The PDK used here is IHP SG13G2 with a modified .lib file: the timing, capacitance and power values were changed, while the .lef, .gds and wire RC files are unchanged. All results below are for the modified .lib, and differ from what the original PDK gives.

### src/rtl/pipe_stall_ctrl.sv
// Stall/flush sequencer for the 5-stage pipeline: load-use bubble insertion and D-cache miss freeze.
// Optional stall-cycle counter output enabled by defining PIPE_STALL_CNT_EN.
module pipe_stall_ctrl #(
  parameter int unsigned FILL_CYCLES = 1
`ifdef PIPE_STALL_CNT_EN
  ,
  parameter int unsigned CNT_W       = 32
`endif
) (
  input  logic             clk_i,
  input  logic             rst_i,
  input  logic             idex_memRead_i,
  input  logic [4:0]       idex_rd_i,
  input  logic [4:0]       ifid_rs_i,
  input  logic [4:0]       ifid_rt_i,
  input  logic             dmem_access_i,
  input  logic             dmem_hit_i,
  input  logic             mem_ack_i,
  output logic             mem_req_o,
  output logic             pc_stall_o,
  output logic             ifid_stall_o,
  output logic             idex_stall_o,
  output logic             idex_flush_o,
  output logic             exmem_stall_o,
  output logic             memwb_stall_o,
`ifdef PIPE_STALL_CNT_EN
  output logic [CNT_W-1:0] stall_cnt_o,
`endif
  output logic             busy_o
);

  localparam int unsigned FillW = 4;
  localparam logic [FillW-1:0] FillLoad = FillW'(FILL_CYCLES - 1);

  typedef enum logic [1:0] {
    StIdle = 2'd0,
    StReq  = 2'd1,
    StFill = 2'd2
  } state_e;

  state_e           state_q, state_d;
  logic [FillW-1:0] fill_cnt_q, fill_cnt_d;
  logic             mem_req_q, mem_req_d;

  logic lu;
  logic miss;
  logic freeze;

  assign lu = idex_memRead_i && (idex_rd_i != 5'd0) &&
              ((idex_rd_i == ifid_rs_i) || (idex_rd_i == ifid_rt_i));
  assign miss = dmem_access_i && !dmem_hit_i;

  // A miss seen in IDLE freezes the pipe in the same cycle, before the FSM leaves IDLE.
  assign freeze = (state_q != StIdle) || miss;

  always_comb begin
    state_d    = state_q;
    fill_cnt_d = fill_cnt_q;
    mem_req_d  = mem_req_q;
    unique case (state_q)
      StIdle: begin
        if (miss) begin
          state_d   = StReq;
          mem_req_d = 1'b1;
        end
      end
      StReq: begin
        if (mem_ack_i) begin
          state_d    = StFill;
          mem_req_d  = 1'b0;
          fill_cnt_d = FillLoad;
        end
      end
      StFill: begin
        if (fill_cnt_q == '0) begin
          state_d = StIdle;
        end else begin
          fill_cnt_d = fill_cnt_q - 1'b1;
        end
      end
      default: begin
        state_d    = StIdle;
        mem_req_d  = 1'b0;
        fill_cnt_d = '0;
      end
    endcase
  end

  always_ff @(posedge clk_i or negedge rst_i) begin
    if (!rst_i) begin
      state_q    <= StIdle;
      fill_cnt_q <= '0;
      mem_req_q  <= 1'b0;
    end else begin
      state_q    <= state_d;
      fill_cnt_q <= fill_cnt_d;
      mem_req_q  <= mem_req_d;
    end
  end

  // Stall outputs are gated by reset so a live miss input cannot leak through while in reset.
  always_comb begin
    pc_stall_o    = 1'b0;
    ifid_stall_o  = 1'b0;
    idex_stall_o  = 1'b0;
    idex_flush_o  = 1'b0;
    exmem_stall_o = 1'b0;
    memwb_stall_o = 1'b0;
    if (rst_i) begin
      if (freeze) begin
        pc_stall_o    = 1'b1;
        ifid_stall_o  = 1'b1;
        idex_stall_o  = 1'b1;
        exmem_stall_o = 1'b1;
        memwb_stall_o = 1'b1;
      end else if (lu) begin
        pc_stall_o   = 1'b1;
        ifid_stall_o = 1'b1;
        idex_flush_o = 1'b1;
      end
    end
  end

  assign mem_req_o = mem_req_q;
  assign busy_o    = (state_q != StIdle);

`ifdef PIPE_STALL_CNT_EN
  logic [CNT_W-1:0] stall_cnt_q, stall_cnt_d;

  always_comb begin
    stall_cnt_d = stall_cnt_q;
    if (pc_stall_o && (stall_cnt_q != {CNT_W{1'b1}})) begin
      stall_cnt_d = stall_cnt_q + {{(CNT_W-1){1'b0}}, 1'b1};
    end
  end

  always_ff @(posedge clk_i or negedge rst_i) begin
    if (!rst_i) begin
      stall_cnt_q <= '0;
    end else begin
      stall_cnt_q <= stall_cnt_d;
    end
  end

  assign stall_cnt_o = stall_cnt_q;
`endif

endmodule
### config.mk
export PLATFORM = ihp-sg13g2
export DESIGN_NAME = pipe_stall_ctrl
export DESIGN_NICKNAME = d
export VERILOG_FILES = /design/src/rtl/pipe_stall_ctrl.sv
export SDC_FILE = /design/constraint.sdc
export NUM_CORES = 1
export LEC_CHECK = 0
export BUFFER_PORTS_ARGS = -buffer_cell sg13g2_buf_2
export CAP_MARGIN = 20
export CORE_AREA = 20 20 83 86
export CTS_CLUSTER_DIAMETER = 60
export DETAILED_ROUTE_END_ITERATION = 12
export DIE_AREA = 0 0 103 106
export GPL_ROUTABILITY_DRIVEN = 0
export GPL_TIMING_DRIVEN = 0
export LIB_FILES = /design/modified/sg13g2_stdcell_typ_1p20V_25C.lib
export PLACE_DENSITY_LB_ADDON = 0.12
export RECOVER_POWER = 100
export SYNTH_ARGS = -nofsm -noshare
export SYNTH_HDL_FRONTEND = slang
export SYNTH_SLANG_ARGS = --single-unit
### constraint.sdc
create_clock -name clk_i -period 0.8 [get_ports clk_i]
set_input_delay 0.16 -clock clk_i [delete_from_list [all_inputs] [get_ports clk_i]]
set_output_delay 0.16 -clock clk_i [all_outputs]
set_load 0.05 [all_outputs]
### ihp-sg13g2_excerpts/config.mk
# Some lines of ihp-sg13g2/config.mk
# The design's config.mk overrides what is set with ?=.
export DONT_USE_CELLS += \
sg13g2_lgcp_1 \
sg13g2_sighold \
sg13g2_slgcp_1 \
sg13g2_dfrbp_2
export IO_PLACER_V ?= Metal2
export IO_PLACER_H ?= Metal3
export CORE_MARGIN ?= 17.5
export PLACE_DENSITY ?= 0.65
export MIN_ROUTING_LAYER    ?= Metal2
export MAX_ROUTING_LAYER    ?= Metal5
### ihp-sg13g2_excerpts/tech.lef
# Some lines of ihp-sg13g2/lef/sg13g2_tech.lef
LAYER Metal2
  TYPE ROUTING ;
  DIRECTION VERTICAL ;
  PITCH 0.48 ;
  WIDTH 0.20 ;
END Metal2
LAYER Metal3
  TYPE ROUTING ;
  DIRECTION HORIZONTAL ;
  PITCH 0.42 ;
  WIDTH 0.20 ;
END Metal3
LAYER Metal4
  TYPE ROUTING ;
  DIRECTION VERTICAL ;
  PITCH 0.48 ;
  WIDTH 0.20 ;
END Metal4
LAYER Metal5
  TYPE ROUTING ;
  DIRECTION HORIZONTAL ;
  PITCH 0.42 ;
  WIDTH 0.20 ;
END Metal5
# Some lines of ihp-sg13g2/lef/sg13g2_stdcell.lef
SITE CoreSite
  CLASS CORE ;
  SIZE 0.48 BY 3.78 ;
END CoreSite
### ihp-sg13g2_excerpts/setRC.tcl
# Some lines of ihp-sg13g2/setRC.tcl
# Resistance in kohm and capacitance in pF, per um of wire. Final timing uses extracted values instead.
set_layer_rc -layer Metal2 -resistance 2.53519E-03 -capacitance 1.69121E-04
set_layer_rc -layer Metal3 -resistance 1.54329E-03 -capacitance 1.82832E-04
set_layer_rc -layer Metal4 -resistance 6.31424E-04 -capacitance 1.66454E-04
set_layer_rc -layer Metal5 -resistance 6.84051E-04 -capacitance 8.57431E-05
set_wire_rc -signal -resistance 2.07259E-03 -capacitance 1.73072E-04
set_wire_rc -clock -resistance 2.48603E-03 -capacitance 1.44812E-04
### ihp-sg13g2_excerpts/modified/cells.lib
/* modified .lib (not the original values) */
/* Excerpt of the modified library that the flow read. It holds, for a selection of cell families,
   the type with the most total area after synthesis (run 1). It also covers part of the worst setup
   path after synthesis (run 1). Delay tables are given for some arcs of that path, cut to the rows
   and columns near its slews and loads. The other tables are samples, cut to their first index
   points. Everything else is left out. */
/* /design/modified/sg13g2_stdcell_typ_1p20V_25C.lib (modified) */
library (sg13g2_stdcell_typ_1p20V_25C) {
  delay_model : table_lookup;
  capacitive_load_unit (1,pf);
  leakage_power_unit : "1pW";
  time_unit : "1ns";
  voltage_unit : "1V";
  nom_voltage : 1.2;
  power_lut_template (POWER_7x7ds1) {
    variable_1 : input_transition_time;
    variable_2 : total_output_net_capacitance;
  }
  lu_table_template (TIMING_DELAY_7x7ds1) {
    variable_1 : input_net_transition;
    variable_2 : total_output_net_capacitance;
  }
  power_lut_template (passive_POWER_7x1ds1) {
    variable_1 : input_transition_time;
  }
  cell (sg13g2_a21oi_1) {
    area : 9.072;
    cell_leakage_power : 273.6;
    pin (Y) {
      direction : "output";
      function : "!((A1*A2)+B1)";
      timing () {
        related_pin : "A1";
        timing_sense : negative_unate;
        timing_type : combinational;
        cell_rise (TIMING_DELAY_7x7ds1) {
          index_1 ("0.0186, 0.0966, 0.174");
          index_2 ("0.001, 0.0234, 0.039");
          values ( \
            "0.045972, 0.175129, 0.263361", \
            "0.0711948, 0.206939, 0.295587", \
            "0.0850019, 0.233683, 0.323459" \
          );
        }
      }
    }
    pin (A1) {
      direction : "input";
      capacitance : 0.00295364;
      rise_capacitance : 0.0029262;
      fall_capacitance : 0.00298108;
    }
    pin (A2) {
      direction : "input";
      capacitance : 0.0029885;
      rise_capacitance : 0.0030339;
      fall_capacitance : 0.0029431;
    }
    pin (B1) {
      direction : "input";
      capacitance : 0.00282072;
      rise_capacitance : 0.00288982;
      fall_capacitance : 0.00275163;
    }
  }
  cell (sg13g2_buf_16) {
    area : 45.36;
    cell_leakage_power : 3241.81;
    pin (X) {
      direction : "output";
      function : "A";
      timing () {
        related_pin : "A";
        timing_sense : positive_unate;
        timing_type : combinational;
        cell_fall (TIMING_DELAY_7x7ds1) {
          index_1 ("0.0186, 0.0966");
          index_2 ("0.001, 0.3744");
          values ( \
            "0.0473422, 0.09717", \
            "0.0751177, 0.125916" \
          );
        }
      }
    }
    pin (A) {
      direction : "input";
      capacitance : 0.0126169;
      rise_capacitance : 0.0128285;
      fall_capacitance : 0.0124054;
    }
  }
  cell (sg13g2_dfrbpq_1) {
    area : 48.9888;
    cell_leakage_power : 1021.03;
    pin (Q) {
      direction : "output";
      function : "IQ";
      timing () {
        related_pin : "CLK";
        timing_sense : non_unate;
        timing_type : rising_edge;
        cell_fall (TIMING_DELAY_7x7ds1) {
          index_1 ("0.0186, 0.0966");
          index_2 ("0.001, 0.0234, 0.039");
          values ( \
            "0.163542, 0.221665, 0.258355", \
            "0.203408, 0.261664, 0.298499" \
          );
        }
      }
    }
    pin (CLK) {
      direction : "input";
      capacitance : 0.00199417;
      rise_capacitance : 0.00213793;
      fall_capacitance : 0.00182645;
      internal_power () {
        rise_power (passive_POWER_7x1ds1) {
          index_1 ("0.0186, 0.0966, 0.174");
          values ( \
            "0.00983165, 0.00948784, 0.00951134" \
          );
        }
      }
    }
    pin (D) {
      direction : "input";
      capacitance : 0.00102213;
      rise_capacitance : 0.00101486;
      fall_capacitance : 0.0010294;
    }
    pin (RESET_B) {
      direction : "input";
      capacitance : 0.0036624;
      rise_capacitance : 0.00366954;
      fall_capacitance : 0.00365643;
    }
    ff (IQ,IQN) {
      clear : "RESET_B'";
      clocked_on : "CLK";
      next_state : "D";
    }
  }
  cell (sg13g2_inv_1) {
    area : 5.4432;
    cell_leakage_power : 167.589;
    pin (Y) {
      direction : "output";
      function : "!(A)";
      timing () {
        related_pin : "A";
        timing_sense : negative_unate;
        timing_type : combinational;
        cell_rise (TIMING_DELAY_7x7ds1) {
          index_1 ("0.0186, 0.0966, 0.174");
          index_2 ("0.001, 0.0234, 0.039");
          values ( \
            "0.0195365, 0.0806521, 0.12173", \
            "0.0378417, 0.12101, 0.163725", \
            "0.0469863, 0.152978, 0.200675" \
          );
        }
      }
    }
    pin (A) {
      direction : "input";
      capacitance : 0.00226529;
      rise_capacitance : 0.00230617;
      fall_capacitance : 0.00222441;
    }
  }
  cell (sg13g2_nand2b_2) {
    area : 14.5152;
    cell_leakage_power : 588.442;
    pin (Y) {
      direction : "output";
      function : "!(!A_N*B)";
      timing () {
        related_pin : "A_N";
        timing_sense : positive_unate;
        timing_type : combinational;
        cell_fall (TIMING_DELAY_7x7ds1) {
          index_1 ("0.0966, 0.174");
          index_2 ("0.001, 0.0468, 0.078");
          values ( \
            "0.143193, 0.265158, 0.343346", \
            "0.173791, 0.297257, 0.375473" \
          );
        }
      }
    }
    pin (A_N) {
      direction : "input";
      capacitance : 0.00235366;
      rise_capacitance : 0.00238834;
      fall_capacitance : 0.00231899;
    }
    pin (B) {
      direction : "input";
      capacitance : 0.00600876;
      rise_capacitance : 0.00610797;
      fall_capacitance : 0.00590955;
    }
  }
  cell (sg13g2_nor2_1) {
    area : 7.2576;
    cell_leakage_power : 112.776;
    pin (Y) {
      direction : "output";
      function : "!(A+B)";
    }
    pin (A) {
      direction : "input";
      capacitance : 0.0022197;
      rise_capacitance : 0.00219889;
      fall_capacitance : 0.0022405;
    }
    pin (B) {
      direction : "input";
      capacitance : 0.00213091;
      rise_capacitance : 0.00218472;
      fall_capacitance : 0.0020771;
    }
  }
  cell (sg13g2_nor3_1) {
    area : 9.072;
    pin (Y) {
      direction : "output";
      function : "!(A+B+C)";
      timing () {
        related_pin : "C";
        timing_sense : negative_unate;
        timing_type : combinational;
        cell_rise (TIMING_DELAY_7x7ds1) {
          index_1 ("0.0186, 0.0966");
          index_2 ("0.0234, 0.039, 0.0648");
          values ( \
            "0.222636, 0.34149, 0.537727", \
            "0.248228, 0.367549, 0.564325" \
          );
        }
      }
    }
    pin (A) {
      direction : "input";
      capacitance : 0.00219802;
      rise_capacitance : 0.00216819;
      fall_capacitance : 0.00222783;
    }
    pin (B) {
      direction : "input";
      capacitance : 0.00220625;
      rise_capacitance : 0.00219923;
      fall_capacitance : 0.00221327;
    }
    pin (C) {
      direction : "input";
      capacitance : 0.00211609;
      rise_capacitance : 0.00217261;
      fall_capacitance : 0.00205958;
    }
  }
  cell (sg13g2_o21ai_1) {
    area : 9.072;
    cell_leakage_power : 172.23;
    pin (Y) {
      direction : "output";
      function : "!((A1+A2)*B1)";
      timing () {
        related_pin : "A1";
        timing_sense : negative_unate;
        timing_type : combinational;
        cell_rise (TIMING_DELAY_7x7ds1) {
          index_1 ("0.0186, 0.0966, 0.174");
          index_2 ("0.001, 0.0234, 0.039");
          values ( \
            "0.0528048, 0.176665, 0.261477", \
            "0.0753252, 0.202265, 0.287301", \
            "0.0899684, 0.224174, 0.309521" \
          );
        }
      }
      internal_power () {
        related_pin : "B1";
        rise_power (POWER_7x7ds1) {
          index_1 ("0.0186, 0.0966, 0.174");
          index_2 ("0.001, 0.0234");
          values ( \
            "0.00188149, 0.00245205", \
            "0.0017111, 0.00218983", \
            "0.00187584, 0.00202912" \
          );
        }
      }
    }
    pin (A1) {
      direction : "input";
      capacitance : 0.00323669;
      rise_capacitance : 0.00332561;
      fall_capacitance : 0.00314776;
    }
    pin (A2) {
      direction : "input";
      capacitance : 0.00320698;
      rise_capacitance : 0.00338644;
      fall_capacitance : 0.00302751;
    }
    pin (B1) {
      direction : "input";
      capacitance : 0.00308124;
      rise_capacitance : 0.00316764;
      fall_capacitance : 0.00299485;
    }
  }
  cell (sg13g2_or2_1) {
    area : 9.072;
    cell_leakage_power : 220.598;
    pin (X) {
      direction : "output";
      function : "(A+B)";
      timing () {
        related_pin : "B";
        timing_sense : positive_unate;
        timing_type : combinational;
        cell_fall (TIMING_DELAY_7x7ds1) {
          index_1 ("0.0186, 0.0966");
          index_2 ("0.039, 0.0648");
          values ( \
            "0.175452, 0.23007", \
            "0.206614, 0.261041" \
          );
        }
      }
    }
    pin (A) {
      direction : "input";
      capacitance : 0.00192563;
      rise_capacitance : 0.00191825;
      fall_capacitance : 0.00193299;
    }
    pin (B) {
      direction : "input";
      capacitance : 0.00179175;
      rise_capacitance : 0.00183219;
      fall_capacitance : 0.00175131;
    }
  }
  cell (sg13g2_xor2_1) {
    area : 14.5152;
    cell_leakage_power : 292.011;
    pin (X) {
      direction : "output";
      function : "(A^B)";
      timing () {
        related_pin : "A";
        timing_sense : non_unate;
        timing_type : combinational;
        cell_rise (TIMING_DELAY_7x7ds1) {
          index_1 ("0.0186, 0.0966, 0.174");
          index_2 ("0.001, 0.0234, 0.039");
          values ( \
            "0.0475682, 0.15444, 0.227637", \
            "0.0707451, 0.181251, 0.254686", \
            "0.0849285, 0.20382, 0.27787" \
          );
        }
      }
      internal_power () {
        related_pin : "B";
        rise_power (POWER_7x7ds1) {
          index_1 ("0.0186, 0.0966, 0.174");
          index_2 ("0.001, 0.0234, 0.039");
          values ( \
            "0.00905429, 0.00852078, 0.00824497", \
            "0.00816635, 0.00809562, 0.00791741", \
            "0.00796803, 0.00799501, 0.00786423" \
          );
        }
      }
    }
    pin (A) {
      direction : "input";
      capacitance : 0.0063198;
      rise_capacitance : 0.00639502;
      fall_capacitance : 0.00624457;
    }
    pin (B) {
      direction : "input";
      capacitance : 0.00564917;
      rise_capacitance : 0.00573845;
      fall_capacitance : 0.0055599;
    }
  }
}
The following results are with the modified .lib, not the original.
# Use of the excerpt's cells after synthesis (run 1)
synth_cells_by_type:
  columns: ["cell_type", "n", "area_um2"]
  rows:
  - ["dfrbpq_1", 7, 342.9]
  - ["xor2_1", 10, 145.2]
  - ["o21ai_1", 9, 81.6]
  - ["buf_16", 1, 45.4]
  - ["a21oi_1", 4, 36.3]
  - ["nor2_1", 5, 36.3]
  - ["inv_1", 6, 32.7]
  - ["nand2b_2", 2, 29.0]
  - ["nor3_1", 3, 27.2]
  - ["or2_1", 2, 18.1]
  - ["types not in the excerpt (9)", 15, 137.9]
  - ["all cells", 64, 932.6]

# Cell delays on the worst setup path before layout (run 1)
# Ideal clock, no wire load.
synth_launch:
  path_type: "reg-to-output"
  launch_clk_at_ns: 0.0000
synth_arcs:
  columns: ["cell_type", "arc", "edges", "in_slew_ns", "fanout", "load_cap_pF", "arc_delay_ns"]
  rows:
  - ["dfrbpq_1", "CLK -> Q", "rise -> fall", 0.0000, 1, 0.0124, 0.1836]
  - ["buf_16", "A -> X", "fall -> fall", 0.0500, 9, 0.0216, 0.0613]
  - ["or2_1", "B -> X", "fall -> fall", 0.0158, 2, 0.0523, 0.2026]
  - ["nand2b_2", "A_N -> Y", "fall -> fall", 0.1609, 2, 0.0079, 0.1872]
  - ["nor3_1", "C -> Y", "fall -> rise", 0.0493, 1, 0.0500, 0.4355]
synth_path_end:
  arrival_time_ns: 1.0702
  required_time_ns: 0.6400
  slack_ns: -0.4302

The following results are with the modified .lib, not the original.
==> key figures, run 1 <==
Status
  – Outcome: finished, violations left
  – Failing checks: setup timing

GRT
  – Total GRT Usage: 3.05%
  – Initial antenna violation count: 0
  – Largest net degree at the start of global routing: 9
  – First-pass GRT wire length: 3460 um
  – Vias in the first global route: 529
  – GRT overflow: 0

Power
  – Net Sw Frac: 34.5%
  – PD cells: 975 nW/um^2
  – Leakage power: 227 nW
  – Total power: 1.33 mW
  – VDD IR-drop max: 4.16 mV
  – Pint: 0.874 mW
  – Clock share of power: 9.6%
  – Sequential power share: 43.3%
  – Switching power: 0.460 mW
  – Comb pwr share: 47.1%

Logic synthesis
  – Post-synthesis register bit count: 7
  – Ys Warns: 1
  – Avg Cell Area, Syn: 14.6 sq um
  – Area contributors post-synth: dfrbpq_1 (37%), xor2_1 (16%), o21ai_1 (8.8%), buf_16 (4.9%), a21oi_1 (3.9%)
  – Net Count, Synth: 85
  – Count leader, synth: xor2_1
  – Register area share after synthesis: 36.8%
  – Area share of the largest cell type after synthesis: 36.8%
  – Post-synthesis cell area: 933 sq um
  – Main synth FF type: dfrbpq_1
  – Post-Synthesis Cells: 64
  – Synth cell types: 19
  – Largest area contributor in the netlist: dfrbpq_1
  – Top post-synthesis cells by count: xor2_1 (10), o21ai_1 (9), dfrbpq_1 (7)

Route
  – WL Metal3: 1030 um
  – DR iter-0 viols: 10
  – Drt wl/cell: 22.2 um
  – Metal2 WL: 1260 um
  – Antenna Violating Nets Remaining: 0
  – Vias per std cell: 5.05
  – Metal4 WL post-DR: 18 um
  – Routed WL: 2300 um
  – Remaining DRCs: 0
  – First-pass detailed-route iteration total: 4
  – Vias: 525

Worst setup path
  – Worst reg2reg path depth: 4
  – Crit end category: output pin
  – Slowest stage cell, crit path: dfrbpq_2
  – CP startpoint kind: flop
  – Worst Path Arrival: 0.77 ns
  – Worst path required time: 0.64 ns
  – Crit path buf inv count: 3
  – Worst path max stage delay: 0.20 ns
  – Crit Path Max Fanout: 3
  – CP Class: reg -> out
  – Worst-path cell chain: or2_2, nand2b_2, nand2_2, inv_1, buf_2, buf_8
  – CP delay by family, top: simple AND/OR/NAND/NOR gates
  – Stages on worst setup path: 6

Timing
  – Rel. slew slack: 93.4%
  – Hold slack: 0.212 ns
  – Max-fanout violation count: 0
  – Final setup violating endpoints: 6
  – Worst-margin pin slew: 0.166 ns
  – Slew Viols, Final: 0
  – Final clock skew: 0.0000803 ns
  – Period minus WS final: 0.935 ns
  – Final worst setup slack: -0.135 ns
  – RSZ-0062 raised after global routing: true
  – Max Fclk: 1.07 GHz
  – Final hold violations: 0
  – Period utilization: 117%

Clock tree
  – Total clock sinks: 7
  – Num CTS Buffers: 3
  – H-tree levels: 1
  – Clock latency on the worst-skew pair: 0.10 ns
  – Clk slew on worst S/H paths: 0.03 ns
  – Clock root buffer: buf_2
  – Clock buffer depth: 2
  – Hold bufs inserted after CTS: 0
  – TritonCTS clock tree: done

Floorplan
  – Starting Density: 24.7%
  – Die Y-Extent: 106 um
  – Die Wd: 103 um
  – Core outline area: 3770 sq um
  – # IOs: 29
  – Die ar.: 10900 sq um
  – Tap cells: 0
  – Rows: 16

Cells and area
  – Layout Cells excl Fill: 104
  – Area Overhead vs Synth: 46.7%
  – Final design utilization: 36.3%
  – N_diodes: 0
  – Fillers: 255
  – Final Cell Area: 1370 sq um
  – Nets: 126
  – Share of cells above drive strength 1: 41.3%

Place
  – Port bufs: 28
  – Placement Cell Area: 1220 sq um
  – Post-DP HPWL: 1820 um
  – Placed Cells: 94

Flow run
  – Maximum Capacitance Violations: 0

Min path
  – HP Class: in -> async
==> stage by stage <==
| step | TNS (ns) | setup WS, ns |
|---|---|---|
| after global routing | -1.09 | -0.197 |
| after CTS | -0.972 | -0.176 |
| after detailed placement | -1.13 | -0.224 |
| final | -0.721 | -0.135 |
| after global placement | -0.613 | -0.166 |
| after floorplan | -1.45 | -0.336 |
==> placed cells by master (no fill, tap or decap) <==
master and instances:
buf_1 9, nor2_1 5, or2_1 1, dfrbpq_1 5, nor2b_1 2, buf_2 27
nand3_1 2, nor3_2 2, o21ai_1 9, or2_2 1, nor4_1 1, nand2b_2 2
buf_8 4, buf_4 2, nand2_2 1, nand2_1 3, nand2b_1 1, a22oi_1 1
nor3_1 2, inv_1 7, a21oi_2 1, dfrbpq_2 2, xor2_1 10, buf_16 1
a21oi_1 3
==> worst reg2reg max path, stage delays in order, from the launching register on <==
cell and delay [ns]:
dfrbpq_2 0.20, buf_1 0.11, a21oi_2 0.10, a21oi_1 0.10, o21ai_1 0.06
==> sequential cells by signal, summed over array words and instances (netlist names) <==
register / cells
fill_cnt_q: 4
mem_req_o: 1
state_q: 2
==> area by class of cell <==
class / count / area, sq um / share of cell area [%]
multi-input cells: 47 / 504 / 36.9
repair buffers: 37 / 419 / 30.6
flip-flops and latches: 7 / 347 / 25.3
plain buffers: 3 / 32.7 / 2.39
inverters: 6 / 32.7 / 2.39
clock buffers: 3 / 27.2 / 1.99
clock inverters: 1 / 5.44 / 0.398
==> power by group through the flow <==
stage	Sequential (mW)	Combinational, mW	Clock [mW]
floorplan	0.613	0.381	0
global placement	0.589	0.550	0
detailed placement	0.589	0.556	0
CTS	0.583	0.629	0.133
global route	0.589	0.678	0.148
finish	0.578	0.628	0.128
==> repair_timing <==
action	CTS	global route
setup endpoints to repair	8	10
pin swaps	1	2
setup buffers	5	3
resized for setup	15	3
==> per-layer routing <==
layer   GRT usage (%)  part of all wire (%)
Metal2           7.63                    55
Metal3           4.97                    45
Metal4              0                  0.78
Metal5              0                     0
==> final timing paths <==
| path | startpoint | to | slack (ns) |
|---|---|---|---|
| setup / recovery | state_q[0]$_DFFE_PN0P_ | idex_stall_o | -0.13 |
| hold reg to reg | fill_cnt_q[3]$_DFFE_PN0P_ | fill_cnt_q[3]$_DFFE_PN0P_ | 0.29 |
| hold / removal | rst_i | fill_cnt_q[3]$_DFFE_PN0P_ | 0.21 |
| max in group asynchronous | rst_i | fill_cnt_q[1]$_DFFE_PN0P_ | 0.39 |
| min in group clk_i | mem_ack_i | state_q[1]$_DFFE_PN0P_ | 0.23 |
| setup reg to reg | state_q[0]$_DFFE_PN0P_ | fill_cnt_q[2]$_DFFE_PN0P_ | 0.11 |
==> logic make-up (layout without fill, tap and decap cells) <==
family / Yosys count / count (layout) / synth area share (%)
flops: 7 / 7 / 36.8
simple gates: 23 / 23 / 23.2
xor+xnor: 10 / 10 / 15.6
buf+inv: 10 / 50 / 10.7
compound gates: 14 / 14 / 13.8
No activity file was read; power rests on OpenSTA's default activity.
==> run 2: changes to the inputs <==
--- a/config.mk
+++ b/config.mk
@@ -14,7 +14,6 @@
 export GPL_ROUTABILITY_DRIVEN = 0
 export GPL_TIMING_DRIVEN = 0
 export LIB_FILES = /design/modified/sg13g2_stdcell_typ_1p20V_25C.lib
-export PLACE_DENSITY_LB_ADDON = 0.12
 export RECOVER_POWER = 100
 export SYNTH_ARGS = -nofsm -noshare
 export SYNTH_HDL_FRONTEND = slang
The following results are with the modified .lib, not the original.
==> run 2 against run 1 <==
The flow still finishes with violations (setup timing); wire length decreased by 2.0%; worst hold slack improved by 0.0034 ns; clock-buffer cell count unchanged; first-iteration DRC count increased by 10%; highest routed layer unchanged; global-route usage decreased by 0.087 points; via count decreased by 2.3%; combinational power about the same; final cell count decreased by 1.9%; sequential power increased by 1%; clock power about the same; non-clock buffer count decreased by 2; maximum frequency decreased by 1.8%.
==> key figures, run 2 (synthesis gave the netlist of run 1 again) <==
Status
  – Outcome: finished, violations left
  – Failing checks: setup timing

Timing
  – Final clock skew: 0.00138 ns
  – RSZ-0062 raised after global routing: true
  – Max Fclk: 1.05 GHz
  – Final setup violating endpoints: 6
  – Worst-margin pin slew: 0.186 ns
  – Final worst setup slack: -0.152 ns
  – Final setup TNS: -0.863 ns
  – Final hold violations: 0
  – Period utilization: 119%
  – Slew Viols, Final: 0
  – Rel. slew slack: 92.6%
  – Period minus WS final: 0.952 ns
  – Max-fanout violation count: 0

Clock tree
  – Clock root buffer: buf_2
  – Total clock sinks: 7
  – Clock latency on the worst-skew pair: 0.10 ns
  – Clock buffer depth: 2
  – H-tree levels: 1
  – Clk slew on worst S/H paths: 0.03 ns
  – Hold bufs inserted after CTS: 0
  – TritonCTS clock tree: done
  – Num CTS Buffers: 3

Cells and area
  – Nets: 124
  – Register Area: 347 sq um
  – Share of cells above drive strength 1: 42.2%
  – Fillers: 250
  – Most common cell after layout, fill and taps aside: buf_2
  – N_diodes: 0
  – Area Overhead vs Synth: 44.7%
  – Biggest register: fill_cnt_q
  – Commonest cells after routing, fill and taps aside: buf_2 (27), xor2_1 (10), o21ai_1 (9)
  – Layout Cells excl Fill: 102
  – Combined area of the multi-input logic cells: 510 sq um
  – Max reg flops: 4

Route
  – Metal2 WL: 1110 um
  – Vias per std cell: 5.03
  – Remaining DRCs: 0
  – First-pass detailed-route iteration total: 4
  – Drt wl/cell: 22.1 um
  – Metal4 WL post-DR: 6 um
  – Vias: 513
  – Antenna Violating Nets Remaining: 0
  – DR iter-0 viols: 11
  – WL Metal3: 1140 um
  – Routed WL: 2260 um

Place
  – Port bufs: 28
  – Post-DP HPWL: 1840 um
  – Placed Cells: 94

Worst setup path
  – R2R Setup Slk: 0.07 ns
  – CP startpoint kind: flop
  – CP Class: reg -> out
  – Worst Path Arrival: 0.79 ns
  – Crit Path Max Fanout: 6
  – Worst path required time: 0.64 ns
  – Worst reg2reg path depth: 4
  – Worst r2r src: state_q[0]$_DFFE_PN0P_
  – Worst R2R End: fill_cnt_q[0]$_DFFE_PN0P_
  – Crit end category: output pin

GRT
  – Largest net degree at the start of global routing: 9
  – First-pass GRT wire length: 3380 um
  – Initial antenna violation count: 0
  – GRT overflow: 0
  – Total GRT Usage: 2.97%
  – Vias in the first global route: 531

Floorplan
  – # IOs: 29
  – Die ar.: 10900 sq um
  – Core outline area: 3770 sq um
  – Die Y-Extent: 106 um
  – Starting Density: 24.7%
  – Tap cells: 0
  – Die Wd: 103 um
  – Rows: 16

Power
  – Leakage power: 228 nW
  – VDD IR-drop max: 5.40 mV
  – PD cells: 994 nW/um^2

Flow run
  – Maximum Capacitance Violations: 0

Min path
  – HP Class: in -> async
-- run 2: worst max-delay path by stage --
stage / start / slack, ns / depth (start not counted) / endpoint
after floorplan: state_q[0]$_DFFE_PN0P_ / -0.34 / 6 / pc_stall_o
after global placement: idex_rd_i[2] / -0.15 / 7 / pc_stall_o
after detailed placement: state_q[0]$_DFFE_PN0P_ / -0.22 / 8 / pc_stall_o
after CTS: state_q[0]$_DFFE_PN0P_ / -0.18 / 7 / ifid_stall_o
after global routing: state_q[1]$_DFFE_PN0P_ / -0.21 / 6 / ifid_stall_o
final: state_q[1]$_DFFE_PN0P_ / -0.15 / 6 / ifid_stall_o
-- run 2: report_power, final --
group          total (mW)  switching [mW]  internal, mW
Combinational       0.625           0.350         0.275
Clock               0.131          0.0664        0.0644
Sequential          0.586          0.0499         0.536
Total                1.34           0.467         0.875
-- run 2: metrics by stage --
step / area (sq um) / setup WS [ns] / power (mW) / utilization [%] / hold slack [ns]
5_1_grt: 1350 / -0.207 / 1.43 / 35.8 / 0.206
3_3_place_gp: 1210 / -0.149 / 1.13 / 32.0 / 0.275
6_report: 1350 / -0.152 / 1.34 / 35.8 / 0.215
4_1_cts: 1340 / -0.176 / 1.33 / 35.5 / 0.214
3_5_place_dp: 1220 / -0.223 / 1.15 / 32.4 / 0.276
2_1_floorplan: 954 / -0.336 / 0.994 / - / 0.262
-- run 2: area by class of cell --
type	count	area share [%]
Sequential cell	7	25.7
Clock buffer	3	2.02
Clock inverter	1	0.403
Buffer	3	2.42
Multi-Input combinational cell	47	37.8
Timing Repair Buffer	35	29.3
Inverter	6	2.42
-- run 2: repair_timing --
action | in CTS | in global routing
cloned | 0 | 0
endpoints found under the setup margin | 7 | 11
pin swaps | 1 | 1
gates resized for setup | 13 | 4
setup buffers | 5 | 1
-- run 2: worst max-delay path, cell delays in order (launching register included) --
cell      delay, ns
dfrbpq_2       0.21
or2_2          0.13
nand2b_2       0.13
nand2_2        0.05
o21ai_1        0.05
buf_2          0.06
buf_8          0.06
-- run 2: routing by layer --
metal	track usage, %	share of wire (%)
Metal5	0	0
Metal4	0	0.27
Metal3	5.23	50
Metal2	6.85	49
==> run 3: changes to the inputs <==
--- a/config.mk
+++ b/config.mk
@@ -12,7 +12,6 @@
 export DETAILED_ROUTE_END_ITERATION = 12
 export DIE_AREA = 0 0 103 106
 export GPL_ROUTABILITY_DRIVEN = 0
-export GPL_TIMING_DRIVEN = 0
 export LIB_FILES = /design/modified/sg13g2_stdcell_typ_1p20V_25C.lib
 export RECOVER_POWER = 100
 export SYNTH_ARGS = -nofsm -noshare
The following results are with the modified .lib, not the original.
==> run 3 against run 2 <==
The run still ends with setup timing unresolved; final cell count fell by 2.0%; wire length fell by 0.35%; critical path depth fell by 1; sequential power fell by 3%; clock power barely moved; power fell by 6.7%; final area fell by 6.0%; non-clock buffer count fell by 2; critical endpoint unchanged.
==> key figures, run 3 (synthesis gave the netlist of run 1 again) <==
Power
  – Sequential power share: 45.6%
  – Pint: 0.803 mW
  – VDD IR-drop max: 8.67 mV
  – Comb pwr share: 43.8%
  – Clock share of power: 10.6%
  – PD cells: 987 nW/um^2
  – Leakage power: 227 nW
  – Net Sw Frac: 35.8%
  – Switching power: 0.448 mW

Floorplan
  – Die ar.: 10900 sq um
  – Die Y-Extent: 106 um
  – # IOs: 29
  – Die Wd: 103 um
  – Tap cells: 0
  – Core outline area: 3770 sq um
  – Rows: 16
  – Starting Density: 24.7%

Route
  – Drt wl/cell: 22.5 um
  – Vias: 511
  – Vias per std cell: 5.11
  – Routed WL: 2250 um
  – Remaining DRCs: 0
  – First-pass detailed-route iteration total: 4
  – DR iter-0 viols: 24
  – Antenna Violating Nets Remaining: 0

Min path
  – HP Start: mem_ack_i
  – HP Class: in -> reg
  – Endpoint, Worst Hold: state_q[1]$_DFFE_PN0P_
  – Hold path cells: 3

Timing
  – Period minus WS final: 0.907 ns
  – Final worst setup slack: -0.107 ns
  – Max-fanout violation count: 0
  – Final setup violating endpoints: 6
  – Hold slack: 0.228 ns
  – Final setup TNS: -0.591 ns
  – Worst-margin pin slew: 0.165 ns
  – Final hold violations: 0
  – Period utilization: 113%
  – Rel. slew slack: 93.4%
  – RSZ-0062 raised after global routing: true
  – Final clock skew: 0.00196 ns
  – Max Fclk: 1.10 GHz
  – Slew Viols, Final: 0

Worst setup path
  – Worst r2r src: fill_cnt_q[0]$_DFFE_PN0P_
  – CP startpoint kind: flop
  – Crit end category: output pin
  – R2R Setup Slk: 0.11 ns
  – CP Class: reg -> out
  – Worst R2R End: fill_cnt_q[1]$_DFFE_PN0P_
  – Worst path required time: 0.64 ns
  – Worst reg2reg path depth: 4
  – Worst Path Arrival: 0.75 ns
  – Crit Path Max Fanout: 2

Cells and area
  – Layout Cells excl Fill: 100
  – Most common cell after layout, fill and taps aside: buf_2
  – Final design utilization: 33.6%
  – Area Overhead vs Synth: 36.0%
  – Commonest cells after routing, fill and taps aside: buf_2 (25), xor2_1 (10), o21ai_1 (9)
  – N_diodes: 0
  – Share of cells above drive strength 1: 39.0%
  – Nets: 122
  – Max reg flops: 4
  – Biggest register: fill_cnt_q

GRT
  – Total GRT Usage: 3.04%
  – Largest net degree at the start of global routing: 9
  – Vias in the first global route: 547
  – Initial antenna violation count: 0
  – First-pass GRT wire length: 3460 um
  – GRT overflow: 0

Clock tree
  – Clk slew on worst S/H paths: 0.03 ns
  – Num CTS Buffers: 3
  – Clock buffer depth: 2
  – Clock latency on the worst-skew pair: 0.10 ns
  – Total clock sinks: 7
  – H-tree levels: 1
  – TritonCTS clock tree: done
  – Clock root buffer: buf_2

Place
  – Port bufs: 28
  – Placed Cells: 95
  – Dpl ws: -0.100 ns
  – Post-DP HPWL: 1900 um

Status
  – Outcome: finished, violations left
  – Failing checks: setup timing

Flow run
  – Maximum Capacitance Violations: 0
## run 3: changes by cell type in the layout (fill, tap and decap cells not counted), sizes merged
| cell | delta |
|---|---|
| buf | -2 |
## run 3: area by class of cell
type / instances / area (sq um)
Inverter: 6 / 32.7
Timing Repair Buffer: 36 / 354
Fill cell: 262 / 2510
Sequential cell: 7 / 345
Clock inverter: 1 / 5.44
Multi-Input combinational cell: 47 / 504
Clock buffer: 3 / 27.2
## run 3: worst max-delay path by stage
stage	startpoint	end	slack (ns)	depth (start not counted)
after floorplan	state_q[0]$_DFFE_PN0P_	pc_stall_o	-0.34	6
after global placement	idex_rd_i[2]	ifid_stall_o	-0.08	7
after detailed placement	idex_rd_i[2]	ifid_stall_o	-0.10	6
after CTS	state_q[0]$_DFFE_PN0P_	ifid_stall_o	-0.12	5
after global routing	state_q[0]$_DFFE_PN0P_	ifid_stall_o	-0.18	5
final	state_q[0]$_DFFE_PN0P_	ifid_stall_o	-0.11	5
## run 3: what timing repair did
item	in CTS	in global routing
endpoints found under the setup margin	6	8
gates cloned	0	0
pin swaps	1	0
resized for setup	5	3
setup buffers	1	0
hold buffers	0	0
## run 3: critical path: stages (launching register included)
cell and delay (ns):
dfrbpq_2 0.19, or2_2 0.12, nand2b_2 0.14, nand2_2 0.05
o21ai_1 0.05, buf_4 0.09
## run 3: power by group through the flow
stage	combinational (mW)	sequential (mW)	clock, mW
global placement	0.513	0.577	0
floorplan	0.381	0.613	0
detailed placement	0.524	0.578	0
CTS	0.548	0.573	0.142
global route	0.608	0.581	0.165
finish	0.548	0.571	0.133
## run 3: stage by stage
stage / area [sq um] / power (mW)
5_1_grt: 1270 / 1.35
4_1_cts: 1250 / 1.26
6_report: 1270 / 1.25
3_3_place_gp: 1180 / 1.09
3_5_place_dp: 1180 / 1.10
2_1_floorplan: 954 / 0.994
## run 3: routing by layer
| metal | vias to the layer above | track usage (%) | routed length, um |
|---|---|---|---|
| Metal3 | 4 | 5.50 | 1170 |
| Metal2 | 224 | 6.85 | 1080 |
| Metal4 | 0 | 0 | 8 |
| Metal1 | 283 | - | - |
| Metal5 | - | 0 | 0 |
